--- src/rtl/median_frame_ctrl.sv ---
// Frame sequencer for the 3x3 median datapath. It scans the image one 3-pixel column at a time,
// drives the read port and load enables, and tags each window with its output address.
module median_frame_ctrl #(
    parameter int WIDTH  = 640,
    parameter int HEIGHT = 480,
    parameter int ADDR_W = 19
) (
    input  logic              clk,
    input  logic              rst,
    input  logic              start,
    output logic              busy,
    output logic              done,
    output logic              rd_en,
    output logic [ADDR_W-1:0] rd_addr,
    output logic              en1,
    output logic              en2,
    output logic              out_valid,
    output logic [ADDR_W-1:0] wr_addr
);

    localparam int CW   = $clog2(WIDTH);
    localparam int RW   = $clog2(HEIGHT);
    localparam int TAGS = 4;

    localparam logic [CW-1:0]     C_LAST   = CW'(WIDTH - 1);
    localparam logic [CW-1:0]     C_VLAST  = CW'(WIDTH - 3);
    localparam logic [RW-1:0]     R_LAST   = RW'(HEIGHT - 3);
    localparam logic [ADDR_W-1:0] ROW_STEP = ADDR_W'(WIDTH);

    typedef enum logic [1:0] {StIdle, StRun, StFlush, StFin} state_e;

    state_e            state_q;
    logic [RW-1:0]     row_q;
    logic [CW-1:0]     col_q;
    logic [1:0]        phase_q;
    logic [2:0]        flush_q;
    logic [ADDR_W-1:0] base_q;
    logic [ADDR_W-1:0] out_cnt_q;
    logic              pend_valid_q;
    logic [ADDR_W-1:0] pend_addr_q;
    logic              tag_valid_q [TAGS];
    logic [ADDR_W-1:0] tag_addr_q  [TAGS];

    logic last_read;
    logic col_keep;

    always_comb begin
        last_read = (phase_q == 2'd2) && (row_q == R_LAST) && (col_q == C_LAST);
        col_keep  = (col_q <= C_VLAST);
    end

    always_ff @(posedge clk or posedge rst) begin
        if (rst) begin
            state_q      <= StIdle;
            row_q        <= '0;
            col_q        <= '0;
            phase_q      <= '0;
            flush_q      <= '0;
            base_q       <= '0;
            out_cnt_q    <= '0;
            pend_valid_q <= 1'b0;
            pend_addr_q  <= '0;
            for (int i = 0; i < TAGS; i++) begin
                tag_valid_q[i] <= 1'b0;
                tag_addr_q[i]  <= '0;
            end
            busy      <= 1'b0;
            done      <= 1'b0;
            rd_en     <= 1'b0;
            rd_addr   <= '0;
            en1       <= 1'b0;
            en2       <= 1'b0;
            out_valid <= 1'b0;
            wr_addr   <= '0;
        end else begin
            en1       <= 1'b0;
            en2       <= 1'b0;
            done      <= 1'b0;
            out_valid <= 1'b0;

            // Tag pipe mirrors the datapath: the tag leaving stage 3 matches the median
            // that appears on o_med during the next cycle.
            if (en2) begin
                tag_valid_q[0] <= pend_valid_q;
                tag_addr_q[0]  <= pend_addr_q;
                for (int i = 1; i < TAGS; i++) begin
                    tag_valid_q[i] <= tag_valid_q[i-1];
                    tag_addr_q[i]  <= tag_addr_q[i-1];
                end
                out_valid <= tag_valid_q[TAGS-1];
                if (tag_valid_q[TAGS-1]) begin
                    wr_addr <= tag_addr_q[TAGS-1];
                end
            end

            case (state_q)
                StIdle: begin
                    if (start) begin
                        state_q   <= StRun;
                        busy      <= 1'b1;
                        rd_en     <= 1'b1;
                        rd_addr   <= '0;
                        base_q    <= '0;
                        row_q     <= '0;
                        col_q     <= '0;
                        phase_q   <= '0;
                        out_cnt_q <= '0;
                    end
                end

                StRun: begin
                    // Enables follow the read phase by one cycle to absorb memory latency.
                    en1 <= (phase_q != 2'd2);
                    en2 <= (phase_q == 2'd2);
                    if (phase_q == 2'd2) begin
                        pend_valid_q <= col_keep;
                        pend_addr_q  <= out_cnt_q;
                        if (col_keep) begin
                            out_cnt_q <= out_cnt_q + 1'b1;
                        end
                    end

                    if (last_read) begin
                        state_q <= StFlush;
                        rd_en   <= 1'b0;
                        flush_q <= '0;
                    end else if (phase_q != 2'd2) begin
                        phase_q <= phase_q + 2'd1;
                        rd_addr <= rd_addr + ROW_STEP;
                    end else begin
                        // Row-major layout: the next column's top pixel is always base + 1,
                        // including the wrap onto the next output row.
                        phase_q <= '0;
                        base_q  <= base_q + 1'b1;
                        rd_addr <= base_q + 1'b1;
                        if (col_q == C_LAST) begin
                            col_q <= '0;
                            row_q <= row_q + 1'b1;
                        end else begin
                            col_q <= col_q + 1'b1;
                        end
                    end
                end

                StFlush: begin
                    flush_q <= flush_q + 3'd1;
                    if (flush_q == 3'd2 || flush_q == 3'd5) begin
                        en2          <= 1'b1;
                        pend_valid_q <= 1'b0;
                    end
                    if (flush_q == 3'd7) begin
                        state_q <= StFin;
                        busy    <= 1'b0;
                        done    <= 1'b1;
                    end
                end

                StFin: begin
                    state_q <= StIdle;
                end

                default: begin
                    state_q <= StIdle;
                end
            endcase
        end
    end

endmodule

--- config.mk ---
export PLATFORM = ihp-sg13g2
export DESIGN_NAME = median_frame_ctrl
export DESIGN_NICKNAME = d
export VERILOG_FILES = /design/src/rtl/median_frame_ctrl.sv
export SDC_FILE = /design/constraint.sdc
export NUM_CORES = 1
export LEC_CHECK = 0
export BUFFER_PORTS_ARGS = -buffer_cell sg13g2_buf_2
export CAP_MARGIN = 15
export CORE_MARGIN = 17
export CORE_UTILIZATION = 40
export CTS_CLUSTER_SIZE = 5
export DETAILED_ROUTE_END_ITERATION = 12
export SLEW_MARGIN = 20
export SYNTH_ARGS = -nofsm -noshare
export SYNTH_HDL_FRONTEND = slang
export SYNTH_SLANG_ARGS = --single-unit
--- constraint.sdc ---
create_clock -name clk -period 5.74 [get_ports clk]
set_clock_uncertainty 0.1 [all_clocks]
set_input_delay 0.287 -clock clk [delete_from_list [all_inputs] [get_ports clk]]
set_output_delay 0.287 -clock clk [all_outputs]
set_load 0.005 [all_outputs]
==> metrics, run 1 <==
status=complete, no violations; fill cell total of the finished layout=approximately 2300; Worst VDD drop=around 2.3 mV; first-pass GRT wire length=~40000 um; post-synthesis sequential area ratio=between 50 and 60%; worst path buffer plus inverter count=2; Clock Sinks=~210; wire length per cell=26.26 um; vias per cell=~6.3; setup bufs post-CTS=0; dpl ws=3.678 ns; slowest stage delay, CP=around 0.37 ns; final hold slack=approximately 0.18 ns; post_cts resized=0; gr ovfl total=0; CTS tree=built; WP data required=~5.8 ns; CTS Hold Buffers Added=0; net count reported at finish=around 950; RD Place Congestion=around 0.48; dpl hpwl=around 18000 um; RSZ-0062 raised after global routing=no; Crit. End Element=flip-flop; I/O pin total=between 40 and 50; yosys warns=1; routed wl Metal3=10800 um; Cell Area, Placed=0.01764 mm2; Slew Viols, Final=0; critical path type=reg -> reg; synthesis-to-layout area growth=16.03%; Max FO, Critical Path=8; Total Routing Usage GR=about 5.6%; die area=0.05845 mm2; Max-Cap Viols=0; DRC=0; Syn Inst Count=between 800 and 900; Skew-Pair Late Insertion Delay=slightly above 0.3 ns; via count=between 5000 and 6000; slew margin rel.=between 80% and 90%; area fraction of the dominant cell type after synthesis=between 50% and 60%; Hold Fails Final Rpt=0; Synth Cell Area=0.01727 mm2; Worst-Margin Slew=roughly 0.45 ns; ratio of cells with drive above 1 in the final layout=around an eighth; maximum clock path buffer count=3; CP Launch Type=flip-flop; initial core utilization=between 40 and 50%; I/O Buffers=46; Die W=241.8 um; CTS H-tree lvls=3; Non-Filler Instances=947; endpoints failing setup=0; Metal4 Wirelength=194 um; CP max-delay cell=nand4_1; TritonRoute pass-1 iters=4; HP Class=reg -> reg; vias in the first global route=between 6000 and 7000; Synth area leader=dfrbpq_1; diode count=0; Pleak=roughly 1.6 uW; # placed instances=889; min setup slack post-route=approximately 3.7 ns; Fmax achieved=about 0.49 GHz; Core ar.=between 0.04 and 0.05 mm2; Iter 0 DRT Violations=roughly 260; routed wire length=~25000 um; CTS buffer count=between 50 and 60; max layer used=Metal4; Final Critical Period=between 2 and 2.5 ns; crit share post-route=35.90%; CTS root buffer=buf_8; synthesized area per cell=between 20 and 25 um2; delay-heaviest family, CP=simple AND/OR/NAND/NOR gates; pin count of the biggest net entering global routing=9; largest cells by area after synthesis=dfrbpq_1 59%, mux2_1 13%, o21ai_1 3.2%; Worst-path clk slew=around 0.02 ns; final instance area=0.02004 mm2; max-fanout violation count=0; PD cells=approximately 190 mW/mm2; Cell variety after synth=35; DRT Metal2 WL=13870 um; syn_nets=823; critical path arrival=2.15 ns; post-route ant nets=0; Cell Chain, Critical Path=and4_1 -> and4_1 -> nand4_1 -> nand2_1 -> buf_1 -> buf_1 -> a21o_1 -> a21o_1; Synth Register Bits=208; antenna violations before repair=0; TNS Setup=0 ns; Vert. Die Dim=~240 um; Tapcells=0; # rows=54
-- cell families after synthesis --
| kind of cell | Yosys count | share of synthesized area (%) |
|---|---|---|
| flip-flops | 208 | 59.01 |
| multiplexers | 124 | 13.03 |
| AO/OA/AOI/OAI | 121 | 7.058 |
| buffers and inverters | 86 | 4.497 |
| XOR/XNOR | 41 | 3.447 |
| AND/OR/NAND/NOR | 240 | 12.96 |
-- worst register-to-register path, delay by kind of cell (launching register included) --
family                 cells  stage delay, ns
and+or+nand+nor            4            1.06
DFF                        1            0.21
buffers and inverters      2            0.38
AOI/OAI and AO/OA          2            0.21
-- report_power, final --
part | total (uW) | internal (uW) | switching [uW]
Combinational | 23.4 | 3.72 | 19.6
Sequential | 1870 | 1870 | 0
Clock | 1840 | 1320 | 516
Total | 3730 | 3190 | 535
-- metal layers --
layer,up-vias,GRT usage (%)
Metal1,3276,-
Metal2,2651,14.14
Metal3,63,8.880
Metal4,0,0
Metal5,-,0
-- Yosys cell counts (all sizes together) --
library cell  number
nor3              28
o21ai             60
nand3             30
nand4             23
buf               52
mux2             124
and3               2
inv               34
or4                3
a21oi             24
a21o              24
xnor2             13
nand3b             2
a22oi             13
nand2             56
or3                2
dfrbpq           208
nand2b             6
nor2              54
and4               6
nor2b              4
nor4               8
and2              12
xor2              28
or2                4
-- worst paths after layout --
| path | startpoint | end | slack, ns | cells after the start |
|---|---|---|---|---|
| hold / removal | pend_addr_q[4] | pend_addr_q[4] | 0.18 | 2 |
| hold reg to reg | pend_addr_q[4] | pend_addr_q[4] | 0.18 | 2 |
| max in group asynchronous | rst | row_q[7] | 4.03 | 8 |
| setup / recovery | col_q[2] | base_q[6] | 3.68 | 8 |
| setup reg to reg | col_q[2] | base_q[6] | 3.68 | 8 |
| min in group asynchronous | rst | tag_addr_q[24] | 0.19 | 2 |
-- cells in the final DEF (no fill, tap or decap), types with 9 or more instances in the layout --
| master | instances |
|---|---|
| a21oi_1 | 22 |
| inv_1 | 33 |
| buf_1 | 75 |
| o21ai_1 | 60 |
| nand2_1 | 54 |
| buf_16 | 48 |
| nor3_2 | 9 |
| a22oi_1 | 13 |
| xor2_1 | 28 |
| nand4_1 | 23 |
| and2_1 | 12 |
| xnor2_1 | 13 |
| nor3_1 | 19 |
| dfrbpq_1 | 208 |
| a21o_1 | 24 |
| buf_2 | 46 |
| buf_8 | 9 |
| nor2_1 | 53 |
| nand3_1 | 30 |
| mux2_1 | 124 |
-- layout make-up --
cell class                 count  area, um2  share of cell area [%]
timing repair buffer         121      961.6                   4.799
inverter                      34      186.9                  0.9327
clock inverter                 1      7.258                 0.03622
multi-input combinational    526       6301                   31.45
clock buffer                  57       2390                   11.93
sequential                   208      10190                   50.86
-- metrics by stage --
step                power (uW)  utilization, %
finish                    3731           47.34
global route              3811           47.34
CTS                       3749           47.34
detailed placement        1907           41.68
global placement          1907           41.68
floorplan                 1916               -
-- state kept, by name, summed over array words and instances (netlist names) --
name / cells
pend_addr_q: 19
tag_addr_q: 76
state_q: 2
out_valid: 1
done: 1
busy: 1
rd_en: 1
rd_addr: 19
out_cnt_q: 19
pend_valid_q: 1
col_q: 10
flush_q: 3
row_q: 9
base_q: 19
wr_addr: 19
tag_valid_q: 4
en1: 1
en2: 1
phase_q: 2
(Power assumes the default switching activity.)
==> run 2: changes to the inputs <==
- ABC_AREA: unset -> 1
- clock period: 5.74 -> 1.8 ns (I/O delays scaled with it)
==> run 2 against run 1 <==
- the flow now finishes with violations (negative setup slack)
- core utilization grew 2.6 points
- largest power group unchanged
- register-to-register slack lost 3.7 ns
- maximum frequency grew 14%
- clock-buffer cell count is the same
- clock power grew to 3.2 times the previous value
- hold slack lost 0.093 ns
- design area shrank 2.0%
- critical path type unchanged
- cell count grew 17%
- area after synthesis shrank 6.8%
- non-clock buffer count grew 42
==> metrics, run 2 <==
initial core utilization=between 40% and 50%; Vert. Die Dim=about 230 um; switching share of power=14.97%; fill cell total of the finished layout=between 2000 and 2500; Synth area leader=dfrbpq_1; Switch Pwr=~2000 uW; delay-heaviest family, CP=simple AND/OR/NAND/NOR gates; vias in the first global route=about 6400; Int Pwr=between 10000 and 15000 uW; via count=roughly 6300; slowest stage delay, CP=0.18 ns; ratio of cells with drive above 1 in the final layout=between 10% and 20%; slew margin rel.=about 87%; maximum clock path buffer count=3; gr ovfl total=0; die area=0.05504 mm2; worst r2r src=base_q[1]; Worst-Margin Slew=roughly 0.33 ns; Worst Setup SP=base_q[1]; Pleak=between 1 and 1.5 uW; DRT Metal2 WL=roughly 13000 um; Worst-path clk slew=approximately 0.02 ns; critical path type=reg -> reg; combinational fraction of design power=between 3 and 4%; antenna violations before repair=0; synthesized area per cell=17.54 um2; routed wire length=approximately 23000 um; CP max-delay cell=dfrbpq_2; I/O pin total=47; Fmax achieved=0.5553 GHz; post-route ant nets=0; DRC=0; Crit. End Element=flip-flop; Worst VDD drop=15.28 mV; HP Class=in -> reg; Metal4 Wirelength=280 um; Cell Chain, Critical Path=nand2_2 -> nor3_2 -> nand4_1 -> nor3_2 -> nand3_1 -> nor3_2 -> nand3_1 -> nor3_2 -> nand2_2 -> nand2_2 -> nand3_1 -> nand2_1 -> nand2_2; diode count=0; syn_nets=just over 900; Hold Fails Final Rpt=0; Commonest cells post-synth=208 x dfrbpq_1, 136 x inv_1, 126 x nand2_1; max-fanout violation count=0; post-synthesis sequential area ratio=between 60% and 70%; net count reported at finish=1103; PD cells=approximately 660 mW/mm2; depth of the worst register-to-register path=13; crit share post-route=100.0%; clock share of power=between 40 and 50%; first-pass GRT wire length=~38000 um; max FFs per register=76; largest cells by area after synthesis=dfrbpq_1 63%, o21ai_1 6.9%, nand2_1 5.7%; Seq pwr share=a little over half; worst path buffer plus inverter count=0; CTS root buffer=buf_8; critical path arrival=about 1.9 ns; most frequent cells in the layout=206 x dfrbpq_1, 133 x inv_1, 122 x o21ai_1; wire length per cell=roughly 21 um; TritonRoute pass-1 iters=5; yosys warns=1; vias per cell=5.683; TNS Setup=-0.0008771 ns; RSZ-0062 raised after global routing=yes; cell with the most instances after synthesis=dfrbpq_1; I/O Buffers=46; WP data required=approximately 1.9 ns; failing checks=negative setup slack; most common cell after layout, fill and taps aside=dfrbpq_1; Max-Cap Viols=0; Slew Viols, Final=0; Max FO, Critical Path=3; Total Routing Usage GR=around 5.6%; Synth Cell Area=around 0.016 mm2; Clock Sinks=between 200 and 250; Final Critical Period=1.801 ns; Syn Inst Count=just over 900; Worst Setup EP=rd_addr[18]; Die W=roughly 230 um; synthesis-to-layout area growth=22.01%; Cell variety after synth=28; CTS H-tree lvls=3; Skew-Pair Late Insertion Delay=between 0.3 and 0.4 ns; # rows=52; endpoints failing setup=1; Synth Register Bits=between 200 and 250; RD Place Congestion=0.4691; status=complete, but fails checks; Iter 0 DRT Violations=~310; CP Launch Type=flip-flop; CP Depth=13; min setup slack post-route=-0.0008771 ns; area fraction of the dominant cell type after synthesis=approximately 63%; Most flops, register=tag_addr_q; dpl hpwl=~17000 um; pin count of the biggest net entering global routing=9; Core ar.=a little under 0.04 mm2; Worst R2R Setup Slack=-0.0009 ns; commonest register cell after synthesis=dfrbpq_1; total chip power=13040 uW; CTS buffer count=just over 50; R2R Path End=rd_addr[18]; Util after Layout=between 40% and 50%; routed wl Metal3=10240 um; Tapcells=0; CTS tree=built
==> run 2: cell types whose count changed after synthesis, moves of 22 or more <==
cell and change:
inv_1 +103, mux2_1 -98, nand2_1 +72, o21ai_1 +62
a21oi_1 +44, nor2_1 +39, xor2_1 -26, a21o_1 -22
==> run 2: area by class of cell <==
cell class                      count  area (um2)  area share [%]
Timing Repair Buffer              163        1326           6.753
Sequential cell                   208       10190           51.90
Multi-Input combinational cell    534        4928           25.09
Inverter                          142       796.5           4.055
Clock buffer                       57        2390           12.17
Clock inverter                      1       7.258         0.03695
==> run 2: logic make-up (layout without fill, tap and decap cells) <==
group,Yosys count,in the layout,share of synthesized area (%)
flops,208,208,63.30
simple gates,306,306,15.42
compound gates,193,193,10.96
buf+inv,176,363,6.583
xor+xnor,9,9,0.8115
mux,26,26,2.931
==> run 2: repair_timing <==
action                                 4_1_cts  5_1_grt
endpoints found under the hold margin        3        0
gates resized for setup                      0       30
setup endpoints to repair                    0       56
hold buffers                                 1        0
setup buffers                                0       17
==> run 2: power groups by stage <==
stage	Combinational (uW)	Clock, uW	Sequential, uW
6_report	419	5820	6800
5_1_grt	480	6080	6830
4_1_cts	429	5910	6810
3_5_place_dp	422	0	6850
3_3_place_gp	414	0	6840
2_1_floorplan	297	0	6820
==> run 2: worst min-delay path by stage <==
| stage | startpoint | end | slack [ns] | cells past startpoint |
|---|---|---|---|---|
| final | start | state_q[0] | 0.09 | 5 |
| after global routing | start | state_q[0] | 0.08 | 5 |
| after global placement | tag_addr_q[19] | tag_addr_q[0] | 0.17 | 2 |
| after detailed placement | tag_addr_q[34] | tag_addr_q[15] | 0.18 | 2 |
| after CTS | start | state_q[0] | 0.06 | 5 |
| after floorplan | done | done | 0.15 | 0 |
==> run 2: per-stage QoR <==
stage                     cells  setup slack (ns)  hold WS, ns  instance area (um2)
after floorplan             918            0.1575       0.1451                16100
after global placement     1029           0.06451       0.1704                16980
after detailed placement   1029           0.02749       0.1771                16980
after CTS                  1088          0.009875      0.06439                19390
after global routing       1105           -0.1690      0.08040                19640
final                      1105        -0.0008771      0.08900                19640
==> run 2: worst reg2reg max path: cells and delay by family (launching register included) <==
| family | cells | stage delay, ns |
|---|---|---|
| and+or+nand+nor | 13 | 1.40 |
| DFF | 1 | 0.18 |
==> run 2: routing by layer <==
metal | track usage (%) | vias up | part of all wire (%)
Metal4 | 0 | 2 | 1.2
Metal5 | 0 | - | 0.021
Metal3 | 9.241 | 69 | 44
Metal2 | 13.73 | 2693 | 55
Metal1 | - | 3516 | -
==> run 3: changes to the inputs <==
- BUFFER_PORTS_ARGS: -buffer_cell sg13g2_buf_2 -> unset
- DONT_BUFFER_PORTS: unset -> 1
==> run 3 against run 2 <==
- the flow now finishes without violations
- maximum frequency increased by 2.1%
- routed wire length increased by 0.22%
- clock-buffer cell count unchanged
- setup slack improved by 0.037 ns
- critical path type unchanged
- highest routed layer is now Metal4
==> metrics, run 3 (synthesis gave the netlist of run 2 again) <==
Die W=around 230 um; CP Launch Type=flip-flop; final hold slack=around 0.18 ns; ratio of cells with drive above 1 in the final layout=between 10% and 20%; status=complete, no violations; CTS buffer count=51; net count reported at finish=approximately 1100; pin count of the biggest net entering global routing=9; Final Critical Period=roughly 1.8 ns; crit share post-route=a little over nine tenths; RD Place Congestion=about 0.46; Hold Fails Final Rpt=0; Worst VDD drop=around 9.4 mV; Most flops, register=tag_addr_q; wire length per cell=22.15 um; most common cell after layout, fill and taps aside=dfrbpq_1; most frequent cells in the layout=205 x dfrbpq_1, 133 x inv_1, 122 x o21ai_1; Pleak=around 1.4 uW; HP Class=reg -> reg; I/O Buffers=0; post-route ant nets=0; synthesis-to-layout area growth=19.52%; Worst-Margin Slew=approximately 0.35 ns; first-pass GRT wire length=between 30000 and 40000 um; critical path type=reg -> reg; Max-Cap Viols=0; TritonRoute pass-1 iters=4; CTS root buffer=buf_8; Iter 0 DRT Violations=between 200 and 250; Non-Filler Instances=1061; Slew Viols, Final=0; Core ar.=about 0.04 mm2; initial core utilization=about 41%; critical path arrival=1.85 ns; CTS H-tree lvls=3; Tapcells=0; max-fanout violation count=0; maximum clock path buffer count=3; vias per cell=5.757; DRC=0; max FFs per register=76; TNS Setup=0 ns; Vert. Die Dim=around 230 um; routed wire length=around 23000 um; antenna violations before repair=0; Util after Layout=about 49%; Worst-path clk slew=0.02 ns; Fmax achieved=0.5669 GHz; diode count=0; # rows=52; dpl hpwl=around 17000 um; gr ovfl total=0; Clock Sinks=approximately 210; slew margin rel.=86.17%; total chip power=roughly 13000 uW; via count=roughly 6100; WP data required=about 1.9 ns; endpoints failing setup=0; # placed instances=978; I/O pin total=47; PD cells=676.8 mW/mm2; die area=between 0.05 and 0.06 mm2; Total Routing Usage GR=under 10%; Max FO, Critical Path=3; RSZ-0062 raised after global routing=yes; Skew-Pair Late Insertion Delay=0.31 ns; Crit. End Element=flip-flop; CTS tree=built; vias in the first global route=~6200
run 3: changes by cell type in the layout (fill, tap and decap cells not counted), sizes merged:
cell	previous run	this run
buf	219	174
dlygate4sd3	1	2
run 3: area by class of cell:
type / instances / area, um2
Inverter: 142 / 796.5
Fill cell: 2174 / 20100
Timing Repair Buffer: 119 / 921.7
Clock inverter: 1 / 7.258
Multi-Input combinational cell: 534 / 4930
Clock buffer: 57 / 2390
Sequential cell: 208 / 10200
run 3: stage by stage:
stage               setup slack (ns)  instance area (um2)
global route                 -0.1592                19240
global placement             0.08377                16520
floorplan                     0.1575                16100
detailed placement          0.004999                16520
CTS                         0.004591                18960
finish                       0.03599                19240
run 3: critical path, stage by stage, from the launching register on:
cell and delay, ns:
dfrbpq_2 0.19, nand2_2 0.08, nor3_2 0.09, nand4_1 0.18, nor3_2 0.15, nand3_1 0.14
nor3_2 0.11, nand3_1 0.16, buf_2 0.12, nor2_2 0.06, nand2_2 0.07, nand2_2 0.06
a21oi_2 0.05, nand2_1 0.04, o21ai_1 0.06
run 3: final timing paths:
check	from	to	slack, ns	cells past startpoint
worst max-delay path	base_q[1]	rd_addr[16]	0.04	14
worst min-delay path	tag_addr_q[19]	tag_addr_q[0]	0.18	2
worst max register to register	base_q[1]	rd_addr[16]	0.04	14
worst min register to register	tag_addr_q[19]	tag_addr_q[0]	0.18	2
max in group asynchronous	rst	rd_addr[1]	0.63	5
min in group asynchronous	rst	base_q[14]	0.39	3
run 3: timing repair:
action / 4_1_cts / 5_1_grt
hold buffers: 2 / 0
setup buffers: 1 / 22
setup endpoints to repair: 1 / 57
hold endpoints to repair: 6 / 0
pin swaps: 0 / 11
gates resized for setup: 0 / 33
run 3: metal layers:
metal	vias up	track usage [%]	wire, um
Metal4	0	0.1105	398
Metal5	-	0	0
Metal2	2598	14.28	12860
Metal3	79	9.067	10250
Metal1	3431	-	-
run 3: where the power goes:
group | switching [uW] | total, uW | internal (uW)
Clock | 1620 | 5830 | 4210
Sequential | 130 | 6810 | 6680
Combinational | 207 | 380 | 173
